File: src/rtl/mfp_ahb_uart_tx_pkg.sv
// Shared constants for the AHB-Lite UART transmitter: register offsets,
// STATUS bit positions, reset baud divisor and transmitter state codes.
package mfp_ahb_uart_tx_pkg;

  // Register offsets as seen on HADDR[3:2]
  localparam logic [1:0] REG_TXDATA = 2'd0;
  localparam logic [1:0] REG_STATUS = 2'd1;
  localparam logic [1:0] REG_DIV    = 2'd2;

  // STATUS bit positions; the entry count occupies [8:4]
  localparam int ST_BUSY_BIT  = 0;
  localparam int ST_FULL_BIT  = 1;
  localparam int ST_EMPTY_BIT = 2;
  localparam int ST_OVF_BIT   = 3;
  localparam int ST_CNT_LSB   = 4;
  localparam int ST_CNT_MSB   = 8;

  // 50 MHz / 115200 baud
  localparam logic [15:0] UART_DEFAULT_DIV = 16'd434;

  // Transmitter states
  localparam logic [1:0] S_IDLE  = 2'd0;
  localparam logic [1:0] S_START = 2'd1;
  localparam logic [1:0] S_DATA  = 2'd2;
  localparam logic [1:0] S_STOP  = 2'd3;

  // A divisor of zero would never finish a bit, so it behaves as one
  function automatic logic [15:0] eff_div(input logic [15:0] div);
    return (div == 16'd0) ? 16'd1 : div;
  endfunction

endpackage

File: src/rtl/mfp_ahb_uart_tx_fifo.sv
// Synchronous byte FIFO for the UART transmitter. The caller guarantees it
// never pushes into a full FIFO (unless popping the same cycle) and never
// pops an empty one. Read data is the current head entry.
module mfp_uart_tx_fifo #(
  parameter int DEPTH = 4
) (
  input  logic       clk_i,
  input  logic       rst_i,
  input  logic       push_i,
  input  logic       pop_i,
  input  logic [7:0] wdata_i,
  output logic [7:0] rdata_o,
  output logic       full_o,
  output logic       empty_o,
  output logic [4:0] count_o
);

  localparam int AW = (DEPTH > 1) ? $clog2(DEPTH) : 1;

  logic [7:0]    mem_q [DEPTH];
  logic [AW-1:0] wr_ptr_q;
  logic [AW-1:0] rd_ptr_q;
  logic [4:0]    count_q;

  // Pointer and occupancy bookkeeping; pointers wrap naturally (power-of-two depth)
  always_ff @(posedge clk_i) begin
    if (rst_i) begin
      wr_ptr_q <= '0;
      rd_ptr_q <= '0;
      count_q  <= 5'd0;
    end else begin
      if (push_i) wr_ptr_q <= wr_ptr_q + AW'(1);
      if (pop_i)  rd_ptr_q <= rd_ptr_q + AW'(1);
      count_q <= count_q + {4'd0, push_i} - {4'd0, pop_i};
    end
  end

  // Storage array; contents need no reset because occupancy gates every read
  always_ff @(posedge clk_i) begin
    if (push_i) mem_q[wr_ptr_q] <= wdata_i;
  end

  assign rdata_o = mem_q[rd_ptr_q];
  assign full_o  = (count_q == 5'(DEPTH));
  assign empty_o = (count_q == 5'd0);
  assign count_o = count_q;

endmodule

File: src/rtl/mfp_ahb_uart_tx.sv
// AHB-Lite UART transmitter slave: TXDATA/STATUS/DIV registers, a small
// byte FIFO and an 8N1 serialiser with a per-frame latched baud divisor.
module mfp_ahb_uart_tx
  import mfp_ahb_uart_tx_pkg::*;
#(
  parameter int          FIFO_DEPTH  = 4,
  parameter logic [15:0] DEFAULT_DIV = UART_DEFAULT_DIV
) (
  input  logic        HCLK,
  input  logic        HRESET,
  input  logic        HSEL,
  input  logic [31:0] HADDR,
  input  logic [1:0]  HTRANS,
  input  logic        HWRITE,
  input  logic [31:0] HWDATA,
  output logic [31:0] HRDATA,
  output logic        HREADY,
  output logic        UART_TX
);

  // Address-phase capture
  logic        dsel_q;
  logic        dwr_q;
  logic [1:0]  daddr_q;

  // Registers
  logic [15:0] div_q;
  logic        ovf_q;

  // Serialiser
  logic [1:0]  state_q,   state_d;
  logic [15:0] timer_q,   timer_d;
  logic [2:0]  bit_idx_q, bit_idx_d;
  logic [7:0]  shift_q,   shift_d;
  logic [15:0] div_lat_q, div_lat_d;
  logic        tx_q,      tx_d;

  // FIFO interface
  logic        fifo_push_s;
  logic        fifo_pop_s;
  logic [7:0]  fifo_rdata_s;
  logic        fifo_full_s;
  logic        fifo_empty_s;
  logic [4:0]  fifo_count_s;

  logic        txdata_wr_s;
  logic        status_wr_s;
  logic        div_wr_s;
  logic        ovf_set_s;
  logic        bit_done_s;
  logic [31:0] status_s;

  logic        unused_s;
  assign unused_s = ^{HADDR[31:4], HADDR[1:0], HTRANS[0], HWDATA[31:16]};

  // Latch the address phase so the data phase can act on it
  always_ff @(posedge HCLK) begin
    if (HRESET) begin
      dsel_q  <= 1'b0;
      dwr_q   <= 1'b0;
      daddr_q <= 2'd0;
    end else begin
      dsel_q  <= HSEL & HTRANS[1];
      dwr_q   <= HWRITE;
      daddr_q <= HADDR[3:2];
    end
  end

  assign txdata_wr_s = dsel_q & dwr_q & (daddr_q == REG_TXDATA);
  assign status_wr_s = dsel_q & dwr_q & (daddr_q == REG_STATUS);
  assign div_wr_s    = dsel_q & dwr_q & (daddr_q == REG_DIV);

  // A full FIFO still accepts a byte when the serialiser drains one this cycle
  assign fifo_push_s = txdata_wr_s & (~fifo_full_s | fifo_pop_s);
  assign ovf_set_s   = txdata_wr_s & fifo_full_s & ~fifo_pop_s;

  // DIV register and sticky overflow flag; a new overflow beats a clear
  always_ff @(posedge HCLK) begin
    if (HRESET) begin
      div_q <= DEFAULT_DIV;
      ovf_q <= 1'b0;
    end else begin
      if (div_wr_s) div_q <= HWDATA[15:0];
      if (ovf_set_s)                     ovf_q <= 1'b1;
      else if (status_wr_s && HWDATA[3]) ovf_q <= 1'b0;
    end
  end

  assign bit_done_s = (timer_q == div_lat_q - 16'd1);

  // Serialiser next state: START, 8 data bits LSB first, STOP, each div_lat cycles
  always_comb begin
    state_d    = state_q;
    timer_d    = timer_q;
    bit_idx_d  = bit_idx_q;
    shift_d    = shift_q;
    div_lat_d  = div_lat_q;
    fifo_pop_s = 1'b0;
    case (state_q)
      S_IDLE: begin
        if (!fifo_empty_s) begin
          fifo_pop_s = 1'b1;
          shift_d    = fifo_rdata_s;
          div_lat_d  = eff_div(div_q);
          timer_d    = 16'd0;
          state_d    = S_START;
        end else begin
          timer_d = 16'd0;
        end
      end
      S_START: begin
        if (bit_done_s) begin
          timer_d   = 16'd0;
          bit_idx_d = 3'd0;
          state_d   = S_DATA;
        end else begin
          timer_d = timer_q + 16'd1;
        end
      end
      S_DATA: begin
        if (bit_done_s) begin
          timer_d = 16'd0;
          if (bit_idx_q == 3'd7) begin
            state_d = S_STOP;
          end else begin
            bit_idx_d = bit_idx_q + 3'd1;
            shift_d   = {1'b0, shift_q[7:1]};
          end
        end else begin
          timer_d = timer_q + 16'd1;
        end
      end
      S_STOP: begin
        if (bit_done_s) begin
          timer_d = 16'd0;
          if (!fifo_empty_s) begin
            fifo_pop_s = 1'b1;
            shift_d    = fifo_rdata_s;
            div_lat_d  = eff_div(div_q);
            state_d    = S_START;
          end else begin
            state_d = S_IDLE;
          end
        end else begin
          timer_d = timer_q + 16'd1;
        end
      end
      default: begin
        state_d = S_IDLE;
        timer_d = 16'd0;
      end
    endcase
    case (state_d)
      S_START: tx_d = 1'b0;
      S_DATA:  tx_d = shift_d[0];
      default: tx_d = 1'b1;
    endcase
  end

  // Serialiser state registers; reset aborts a frame and idles the line high
  always_ff @(posedge HCLK) begin
    if (HRESET) begin
      state_q   <= S_IDLE;
      timer_q   <= 16'd0;
      bit_idx_q <= 3'd0;
      shift_q   <= 8'd0;
      div_lat_q <= 16'd1;
      tx_q      <= 1'b1;
    end else begin
      state_q   <= state_d;
      timer_q   <= timer_d;
      bit_idx_q <= bit_idx_d;
      shift_q   <= shift_d;
      div_lat_q <= div_lat_d;
      tx_q      <= tx_d;
    end
  end

  mfp_uart_tx_fifo #(.DEPTH(FIFO_DEPTH)) u_fifo (
    .clk_i   (HCLK),
    .rst_i   (HRESET),
    .push_i  (fifo_push_s),
    .pop_i   (fifo_pop_s),
    .wdata_i (HWDATA[7:0]),
    .rdata_o (fifo_rdata_s),
    .full_o  (fifo_full_s),
    .empty_o (fifo_empty_s),
    .count_o (fifo_count_s)
  );

  // STATUS word assembled from live state
  always_comb begin
    status_s                        = 32'd0;
    status_s[ST_BUSY_BIT]           = (state_q != S_IDLE);
    status_s[ST_FULL_BIT]           = fifo_full_s;
    status_s[ST_EMPTY_BIT]          = fifo_empty_s;
    status_s[ST_OVF_BIT]            = ovf_q;
    status_s[ST_CNT_MSB:ST_CNT_LSB] = fifo_count_s;
  end

  // Read mux driven from the latched data-phase address
  always_comb begin
    HRDATA = 32'd0;
    if (dsel_q && !dwr_q) begin
      case (daddr_q)
        REG_STATUS: HRDATA = status_s;
        REG_DIV:    HRDATA = {16'd0, div_q};
        default:    HRDATA = 32'd0;
      endcase
    end else begin
      HRDATA = 32'd0;
    end
  end

  assign HREADY  = 1'b1;
  assign UART_TX = tx_q;

endmodule
File: config.mk
export PLATFORM = ihp-sg13g2
export DESIGN_NAME = mfp_ahb_uart_tx
export DESIGN_NICKNAME = d
export VERILOG_FILES = /design/src/rtl/mfp_ahb_uart_tx_pkg.sv /design/src/rtl/mfp_ahb_uart_tx_fifo.sv /design/src/rtl/mfp_ahb_uart_tx.sv
export SDC_FILE = /design/constraint.sdc
export NUM_CORES = 1
export LEC_CHECK = 0
export ABC_AREA = 1
export BUFFER_PORTS_ARGS = -buffer_cell sg13g2_buf_4
export CORE_ASPECT_RATIO = 0.8
export CORE_MARGIN = 20
export CORE_UTILIZATION = 57
export DETAILED_ROUTE_END_ITERATION = 16
export GPL_ROUTABILITY_DRIVEN = 0
export PLACE_DENSITY = 0.89
export SKIP_CTS_REPAIR_TIMING = 1
export SYNTH_ARGS = -nofsm -noshare
export SYNTH_HDL_FRONTEND = slang
export SYNTH_HIERARCHICAL = 1
export SYNTH_SLANG_ARGS = --single-unit
File: constraint.sdc
create_clock -name HCLK -period 3.6 [get_ports HCLK]
set_clock_uncertainty 0.05 [all_clocks]
set_input_delay 0.54 -clock HCLK [delete_from_list [all_inputs] [get_ports HCLK]]
set_output_delay 0.54 -clock HCLK [all_outputs]
set_load 0.02 [all_outputs]
==> run_results.csv, run 1 <==
group,metric,value,unit
setup_path,criticalPathCategory,"reg -> reg",
floorplanning,die_h,162,microns
routing,avgRoutedWirePerCell,21.0,microns
routing,dr.pass1.iters,4,
setup_path,critPathSlowestCell,"dfrbpq_1",
timing,timing_hold_violations_final,0,
logic_synthesis,yosysWarnings,4,
routing,post-route-drc-count,0,
timing,rsz0062_at_grt,"false",
routing,wirelength,18.7,mm
setup_path,path_max_fanout,8,
setup_path,max_stage_delay,0.24,ns
grt,grt_max_degree,17,
setup_path,worstPathRequired,3.72,ns
routing,viasPerCell,5.59,
floorplanning,row_count,31,
routing,top_layer,"Metal5",
power,p_leak,0.408,uW
setup_path,r2r_start,"div_lat_q[0]",
routing,routed-wl-metal4,843,microns
flow_run,cap_violations,0,
timing,finalCritPeriodShare,0.850,
setup_path,cp.arrival,3.18,ns
cts,cts_htree_levels,4,
timing,maxSlewHeadroom,0.763,
logic_synthesis,netlist_area,10600,sq um
cts,cts.sinks,110,
floorplanning,die_area,31300,sq um
finish,final_nets,957,
finish,finalNonFillerCells,887,
timing,setup_tns,0,ns
cts,path_clk_slew,0.03,ns
logic_synthesis,synth_cell_types,32,
status,status,"finished with violations",
grt,overflow,0,
cts,clk_latency,0.30,ns
logic_synthesis,synth-seq-cells,110,
min_path,hp-class,"reg -> reg",
finish,most-common-layout-cells,"tiehi, dfrbpq_1, nand2_1",
floorplanning,core_area,17800,sq um
setup_path,crit_top_cell,"nand3_1",
timing,min_period,3.06,ns
routing,num_vias,4962,
logic_synthesis,synthCells,716,
place,dpl.hpwl,14.2,mm
timing,clock.fmax,0.327,GHz
place,numPortBuffers,39,
floorplanning,die_w,193,microns
timing,worst_pin_slew,0.594,ns
cts,cts_tree,"built",
routing,wl_metal2,9.08,mm
routing,postRouteAntennaNets,0,
power,ir_worst_vdd,4.96,mV
finish,antenna_cells,0,
min_path,hold_path_startpoint,"bit_idx_q[2]",
timing,drv_fanout,1,
grt,grt_use_total,0.0830,
routing,drtIter0Drc,234,
status,violations,"fanout limit",
routing,wl_metal3,8.70,mm
grt,grt_pass1_wl,30.2,mm
logic_synthesis,syn_area_per_cell,14.9,sq um
setup_path,cp-start-kind,"flop",
timing,slew_violations,0,
timing,setup_violations,0,
grt,grt_pass1_vias,4916,
finish,final_common_cell,"tiehi",
setup_path,setup.worst_path.start,"div_lat_q[0]",
place,placed_cells,867,
cts,clockBufferDepth,2,
setup_path,crit_path_end_kind,"flop",
setup_path,path_cells,"nor2_2 > nand3_1 > nor3_2 > nand3_1 > nor3_2 > nand3_1 > nor2_2 > nand2_2 > a21oi_1 > nand2_1 > nand2_2 > nand3_1 > nand2_2 > nand2b_2 > a21oi_1 > buf_1 > and3_1 > buf_1 > nor2_1 > a21oi_1",
finish,drive_above_1_share,0.0981,
cts,cts_buffers,17,
floorplanning,start_util,0.597,
logic_synthesis,synth-seq-area-share,0.506,
floorplanning,n_tap_cell,0,
grt,antenna_found_initial,0,
power,power_density,325,nW/um^2
finish,area_growth,19.0,%
cts,clock-root-buffer,"buf_8",
floorplanning,io_pins,104,
[synth_stat cells]
cell type	number	area share
nand2b_2	3	0.0041
and2_1	3	0.0026
nand2_1	107	0.073
nor2b_1	13	0.011
mux2_1	6	0.010
nor4_1	5	0.0051
nand3_1	21	0.018
nand2_2	10	0.010
o21ai_1	75	0.064
and3_1	3	0.0036
inv_1	74	0.038
a21oi_1	70	0.060
nor2b_2	2	0.0024
nor2_2	8	0.0082
tiehi	2	0.0014
nor3_2	2	0.0031
a21oi_2	4	0.0055
buf_8	4	0.0089
dfrbpq_1	110	0.51
xor2_1	1	0.0014
inv_2	1	0.00068
nor3_1	29	0.025
buf_1	31	0.021
nor2_1	69	0.047
tielo	1	0.00068
inv_4	1	0.0010
a22oi_1	16	0.016
nand2b_1	5	0.0043
xnor2_1	19	0.026
nand4_1	5	0.0051
buf_2	10	0.0085
buf_4	6	0.0082
[per-layer routing]
metal | GRT usage | up-vias
Metal3 | 0.138 | 166
Metal5 | 0 | -
Metal1 | - | 2627
Metal2 | 0.199 | 2165
Metal4 | 0.00158 | 4
[registers in the layout, summed over array words and instances, names as in the netlist, named ones only]
register / count
u_fifo/count_o: 5
u_fifo/mem_q: 32
shift_q: 8
u_fifo/rd_ptr_q: 2
timer_q: 16
div_lat_q: 16
bit_idx_q: 3
ovf_q: 1
dwr_q: 1
state_q: 2
div_q: 16
dsel_q: 1
daddr_q: 2
UART_TX: 1
u_fifo/wr_ptr_q: 2
[through the flow]
step           setup slack [ns]  instance area, sq um   util  power, uW  hold WS (ns)
2_1_floorplan              1.08                 11500      -       2900         0.196
3_3_place_gp              0.573                 11900  0.667       3050         0.209
3_5_place_dp              0.443                 11900  0.667       3090         0.218
4_1_cts                   0.386                 12700  0.710       4110         0.226
5_1_grt                   0.193                 12700  0.710       4320         0.242
6_report                  0.540                 12700  0.710       4120         0.220
[logic make-up after synthesis]
| kind of cell | after synthesis | synth area share |
|---|---|---|
| buffers and inverters | 127 | 0.0863 |
| other | 3 | 0.00205 |
| AOI/OAI and AO/OA | 165 | 0.145 |
| xor gates and xnor gates | 20 | 0.0273 |
| DFF | 110 | 0.506 |
| muxes | 6 | 0.0102 |
| and+or+nand+nor | 285 | 0.222 |
[area by class of cell]
type / count / area, sq um
multi-input cells: 476 / 4310
flip-flops and latches: 110 / 5390
tie cells: 127 / 922
repair buffers: 79 / 856
clock buffers: 17 / 749
inverters: 76 / 421
clock inverters: 2 / 10.9
fillers: 813 / 5170
[critical path: cells and delay by family (launching register included)]
family                 cells  cell delay (ns)
AOI/OAI and AO/OA          3             0.29
buffers and inverters      2             0.37
DFF                        1             0.24
and+or+nand+nor           15             1.97
[final timing paths]
check / to / cells past startpoint / slack [ns]
hold / removal: bit_idx_q[2] / 1 / 0.22
hold reg to reg: bit_idx_q[2] / 1 / 0.22
setup / recovery: u_fifo/mem_q[3][2] / 20 / 0.54
setup reg to reg: u_fifo/mem_q[3][2] / 20 / 0.54
[where the power goes]
part | total [uW] | internal, uW | switching [uW]
Combinational | 1090 | 425 | 666
Sequential | 2030 | 1910 | 117
Clock | 999 | 666 | 333
Total | 4120 | 3000 | 1120
No activity file was read; power rests on OpenSTA's default activity.
==> run 2: changes to the inputs <==
CORE_UTILIZATION = 51   (was 57)
PLACE_DENSITY = 0.85   (was 0.89)
clock period = 2.5 ns   (was 3.6 ns; I/O delays follow)
==> run_results.csv, run 2 (same netlist as run 1, synthesis figures left out) <==
group,metric,value,unit
status,status,"finished with violations",
status,violations,"fanout limit",
cts,clock-root-buffer,"buf_8",
flow_run,cap_violations,0,
power,p_leak,0.512,uW
routing,dr.pass1.iters,5,
floorplanning,n_tap_cell,0,
setup_path,cp.arrival,2.60,ns
floorplanning,die_area,34100,sq um
setup_path,cp-start-kind,"flop",
finish,most-common-layout-cells,"tiehi, dfrbpq_1, nand2_1",
routing,drtIter0Drc,257,
setup_path,crit_top_cell,"nand3_1",
routing,postRouteAntennaNets,0,
floorplanning,core_area,20100,sq um
routing,viasPerCell,5.52,
timing,setup_violations,0,
cts,cts_tree,"built",
finish,area_growth,25.8,%
routing,post-route-drc-count,0,
power,power_density,466,nW/um^2
finish,antenna_cells,0,
min_path,hold_path_startpoint,"HADDR[2]",
cts,cts_htree_levels,4,
routing,wirelength,20.0,mm
timing,min_period,2.48,ns
finish,final_nets,984,
timing,worst_pin_slew,0.344,ns
grt,grt_pass1_wl,31.1,mm
floorplanning,start_util,0.529,
setup_path,critPathSlowestCell,"and3_2",
setup_path,path_max_fanout,8,
finish,top_register,"u_fifo/mem_q",
setup_path,setup.worst_path.start,"div_lat_q[1]",
cts,cts_buffers,17,
cts,path_clk_slew,0.03,ns
place,numPortBuffers,39,
finish,largest_reg_flops,32,
setup_path,r2r_start,"div_lat_q[1]",
timing,clock.fmax,0.403,GHz
setup_path,path_cells,"nor2_2 > nand3_1 > nor3_2 > nand3_1 > buf_4 > nor3_2 > nand3_1 > buf_4 > nor2_2 > nand2_2 > nand2_2 > xnor2_1 > nand3_1 > nand2_2 > nand2b_2 > a21oi_2 > and3_2 > buf_8 > nor2_2 > a21oi_2",
floorplanning,io_pins,104,
routing,avgRoutedWirePerCell,21.6,microns
timing,finalCritPeriodShare,0.991,
timing,setup_tns,0,ns
grt,grt_use_total,0.0786,
cts,cts.sinks,110,
power,ir_worst_vdd,11.7,mV
grt,grt_max_degree,17,
timing,drv_fanout,1,
timing,timing_hold_violations_final,0,
setup_path,worstPathRequired,2.62,ns
cts,clk_latency,0.30,ns
finish,drive_above_1_share,0.154,
setup_path,crit_family,"simple AND/OR/NAND/NOR gates",
place,place_area,12000,sq um
finish,final_common_cell,"tiehi",
grt,overflow,0,
setup_path,path_buf_inv,3,
finish,n_fill_cell,960,
min_path,hp-class,"in -> reg",
timing,slew_violations,0,
timing,maxSlewHeadroom,0.863,
cts,clockBufferDepth,2,
routing,num_vias,5115,
timing,rsz0062_at_grt,"true",
floorplanning,die_w,202,microns
floorplanning,row_count,33,
grt,grt_pass1_vias,5101,
setup_path,criticalPathCategory,"reg -> reg",
setup_path,crit_path_end_kind,"flop",
setup_path,max_stage_delay,0.24,ns
place,dpl.hpwl,14.6,mm
floorplanning,die_h,169,microns
grt,antenna_found_initial,0,
finish,stdcell_area,13400,sq um
[run 2: cell types whose count changed in the layout (fill, tap and decap cells not counted), moves of 6 or more]
cell / before / now
nor2_2: 8 / 17
a21oi_1: 70 / 63
nand2_2: 10 / 22
buf_8: 1 / 12
a21oi_2: 4 / 11
nor2_1: 69 / 60
buf_1: 40 / 58
nand2_1: 107 / 95
buf_4: 39 / 45
[run 2: area by class of cell]
type | instances | area [sq um] | area share
clock inverter | 2 | 10.9 | 0.000813
multi-input combinational | 476 | 4430 | 0.331
tie | 127 | 922 | 0.0689
timing repair buffer | 106 | 1360 | 0.101
inverter | 76 | 434 | 0.0324
sequential | 110 | 5390 | 0.403
clock buffer | 29 | 836 | 0.0625
[run 2: layer usage]
layer	wire length, microns	track usage
Metal4	833	0
Metal3	8880	0.129
Metal2	10300	0.191
Metal5	24	0
[run 2: metrics by stage]
| stage | instances | setup slack, ns | hold WS, ns | total power [uW] | util |
|---|---|---|---|---|---|
| after floorplan | 840 | -0.00255 | 0.196 | 4250 | - |
| after CTS | 910 | -0.0548 | 0.157 | 6070 | 0.641 |
| after detailed placement | 879 | 0.0225 | 0.217 | 4510 | 0.599 |
| final | 926 | 0.0213 | 0.174 | 6230 | 0.665 |
| after global placement | 879 | 0.0716 | 0.213 | 4450 | 0.599 |
| after global routing | 926 | -0.187 | 0.147 | 6530 | 0.665 |
[run 2: path summary, 6_finish.rpt]
check,endpoint,cells after the start,slack (ns)
worst max-delay path,u_fifo/mem_q[3][4],20,0.02
worst max register to register,u_fifo/mem_q[3][4],20,0.02
worst min-delay path,daddr_q[0],2,0.17
worst min register to register,bit_idx_q[2],1,0.22
[run 2: power breakdown]
group / total [uW] / switching (uW) / internal [uW]
sequential: 2910 / 157 / 2750
clock: 1530 / 513 / 1010
combinational: 1800 / 1050 / 750
total: 6230 / 1720 / 4520
==> run 3: changes to the inputs <==
CAP_MARGIN = 20   (was unset)
SYNTH_HIERARCHICAL = unset   (was 1)
==> run_results.csv, run 3 <==
group,metric,value,unit
power,power_density,425,nW/um^2
status,status,"finished with violations",
timing,drv_fanout,1,
floorplanning,core_area,19900,sq um
power,seqPwrFrac,0.502,
logic_synthesis,synth.most_common_cell,"nand2_1",
place,placed_cells,886,
timing,slew_violations,0,
finish,antenna_cells,0,
setup_path,crit_path_end_kind,"flop",
finish,final_nets,992,
setup_path,path_buf_inv,3,
timing,rsz0062_at_grt,"true",
timing,min_period,2.42,ns
grt,antenna_found_initial,0,
logic_synthesis,synth_area_leaders,"dfrbpq_1, nand2_1, o21ai_1",
logic_synthesis,yosys.area.top_type_share,0.515,
finish,final_common_cell,"tiehi",
floorplanning,io_pins,104,
logic_synthesis,synth_largest_area_cell,"dfrbpq_1",
timing,worst_pin_slew,0.224,ns
routing,wirelength,19.1,mm
grt,overflow,0,
cts,clock-root-buffer,"buf_8",
setup_path,criticalPathCategory,"reg -> reg",
logic_synthesis,ys.flop_type,"dfrbpq_1",
logic_synthesis,netlist_area,10500,sq um
logic_synthesis,synth_common_cells,"nand2_1, dfrbpq_1, inv_1",
setup_path,crit_top_cell,"nand2_2",
power,ir_worst_vdd,10.7,mV
logic_synthesis,syn_area_per_cell,14.5,sq um
flow_run,cap_violations,0,
floorplanning,die_w,200,microns
timing,timing_hold_violations_final,0,
grt,grt_pass1_wl,29.6,mm
setup_path,path_cells,"nor2_2 > nand3_1 > nor3_2 > nand3_1 > nor3_2 > nand3_1 > buf_4 > nand2_1 > nand2_2 > xnor2_1 > nor2b_2 > nand3_1 > buf_4 > nand2_2 > nand2_2 > nand2_2 > nand2_2 > buf_1 > nand4_1 > nand2_1 > nand2_1 > nand2b_1 > nor2b_1",
power,power.internal,4120,uW
min_path,hp-class,"in -> reg",
setup_path,worstPathRequired,2.63,ns
power,p_leak,0.517,uW
timing,finalCritPeriodShare,0.968,
power,clockPowerShare,0.261,
power,swShare,0.253,
grt,grt_max_degree,17,
finish,finalNonFillerCells,922,
routing,drtIter0Drc,270,
setup_path,critPathSlowestCell,"nand4_1",
grt,grt_pass1_vias,4885,
finish,most-common-layout-cells,"tiehi, dfrbpq_1, nand2_1",
setup_path,max_stage_delay,0.19,ns
grt,grt_use_total,0.0757,
finish,stdcell_area,13000,sq um
place,numPortBuffers,39,
cts,clk_latency,0.30,ns
floorplanning,start_util,0.525,
routing,viasPerCell,5.42,
cts,clockBufferDepth,2,
logic_synthesis,synth-seq-area-share,0.515,
setup_path,cp-start-kind,"flop",
logic_synthesis,synthCells,720,
timing,maxSlewHeadroom,0.911,
logic_synthesis,synth-seq-cells,110,
cts,path_clk_slew,0.03,ns
floorplanning,die_h,168,microns
power,power.net_switching,1400,uW
routing,avgRoutedWirePerCell,20.7,microns
floorplanning,n_tap_cell,0,
timing,setup_violations,0,
place,dpl.hpwl,14.4,mm
setup_path,crit_family,"simple AND/OR/NAND/NOR gates",
floorplanning,die_area,33600,sq um
routing,dr.pass1.iters,4,
routing,postRouteAntennaNets,0,
place,place_area,11900,sq um
finish,top_register,"u_fifo.mem_q",
finish,drive_above_1_share,0.117,
cts,cts_htree_levels,4,
floorplanning,row_count,33,
cts,cts_tree,"built",
routing,num_vias,5000,
logic_synthesis,yosysWarnings,1,
finish,largest_reg_flops,32,
power,pwr-share-comb,0.237,
setup_path,cp.arrival,2.55,ns
status,violations,"fanout limit",
cts,cts.sinks,110,
cts,cts_buffers,17,
finish,area_growth,24.0,%
logic_synthesis,synth_cell_types,29,
setup_path,path_max_fanout,5,
timing,clock.fmax,0.413,GHz
routing,post-route-drc-count,0,
[run 3: changes by cell type in the layout (fill, tap and decap cells not counted), moves of 6 or more]
cell / change
a21oi_1: +7
a21oi_2: -11
buf_1: -8
buf_8: -8
inv_1: +20
mux2_1: -6
nand2_1: +8
nand2_2: -6
nor2_2: -8
o21ai_1: +12
[run 3: per-stage QoR]
step                      power (uW)  hold slack [ns]  TNS [ns]  worst slack, ns  utilization
after detailed placement        3970            0.232         0           0.0290        0.598
after global placement          3930            0.227         0           0.0918        0.598
after global routing            5770            0.155     -3.35           -0.148        0.651
after floorplan                 3650            0.217         0            0.191            -
final                           5520            0.178         0           0.0812        0.651
after CTS                       5430            0.163   -0.0208          -0.0168        0.636
[run 3: routing by layer]
layer	track usage	wire length, microns	up-vias
Metal1	-	-	2693
Metal2	0.179	10100	2191
Metal3	0.128	8460	112
Metal4	0	511	4
Metal5	0	21	-
[run 3: cells by family after synthesis]
group	Yosys count	share of synthesized area
other	2	0.00139
and+or+nand+nor	266	0.207
buffers and inverters	143	0.0878
AOI/OAI and AO/OA	179	0.161
DFF	110	0.515
xor gates and xnor gates	20	0.0278
[run 3: cell type report]
type | count | area [sq um]
Clock buffer | 17 | 749
Clock inverter | 2 | 10.9
Fill cell | 978 | 6960
Inverter | 93 | 510
Multi-Input combinational cell | 465 | 4190
Sequential cell | 110 | 5390
Tie cell | 127 | 922
Timing Repair Buffer | 108 | 1200
[run 3: path summary, 6_finish.rpt]
check | end | slack, ns | startpoint | depth (start not counted)
max reg2reg | u_fifo.count_o[4] | 0.08 | div_lat_q[0] | 23
max | u_fifo.count_o[4] | 0.08 | div_lat_q[0] | 23
min | dwr_q | 0.18 | HWRITE | 2
min reg2reg | u_fifo.mem_q[0][4] | 0.24 | u_fifo.mem_q[0][4] | 2
[run 3: power by group through the flow]
stage               Clock, uW  Sequential (uW)  Combinational, uW
floorplan                   0             2750                896
global placement            0             2780               1160
detailed placement          0             2780               1190
CTS                      1460             2760               1210
global route             1520             2790               1470
finish                   1440             2770               1310
[run 3: worst register-to-register path, stage by stage, from the launching register on]
cell,delay [ns]
dfrbpq_2,0.18
nor2_2,0.06
nand3_1,0.13
nor3_2,0.12
nand3_1,0.14
nor3_2,0.12
nand3_1,0.12
buf_4,0.10
nand2_1,0.05
nand2_2,0.06
xnor2_1,0.09
nor2b_2,0.09
nand3_1,0.05
buf_4,0.10
nand2_2,0.08
nand2_2,0.05
nand2_2,0.05
nand2_2,0.08
buf_1,0.09
nand4_1,0.19
nand2_1,0.10
nand2_1,0.06
nand2b_1,0.04
nor2b_1,0.08
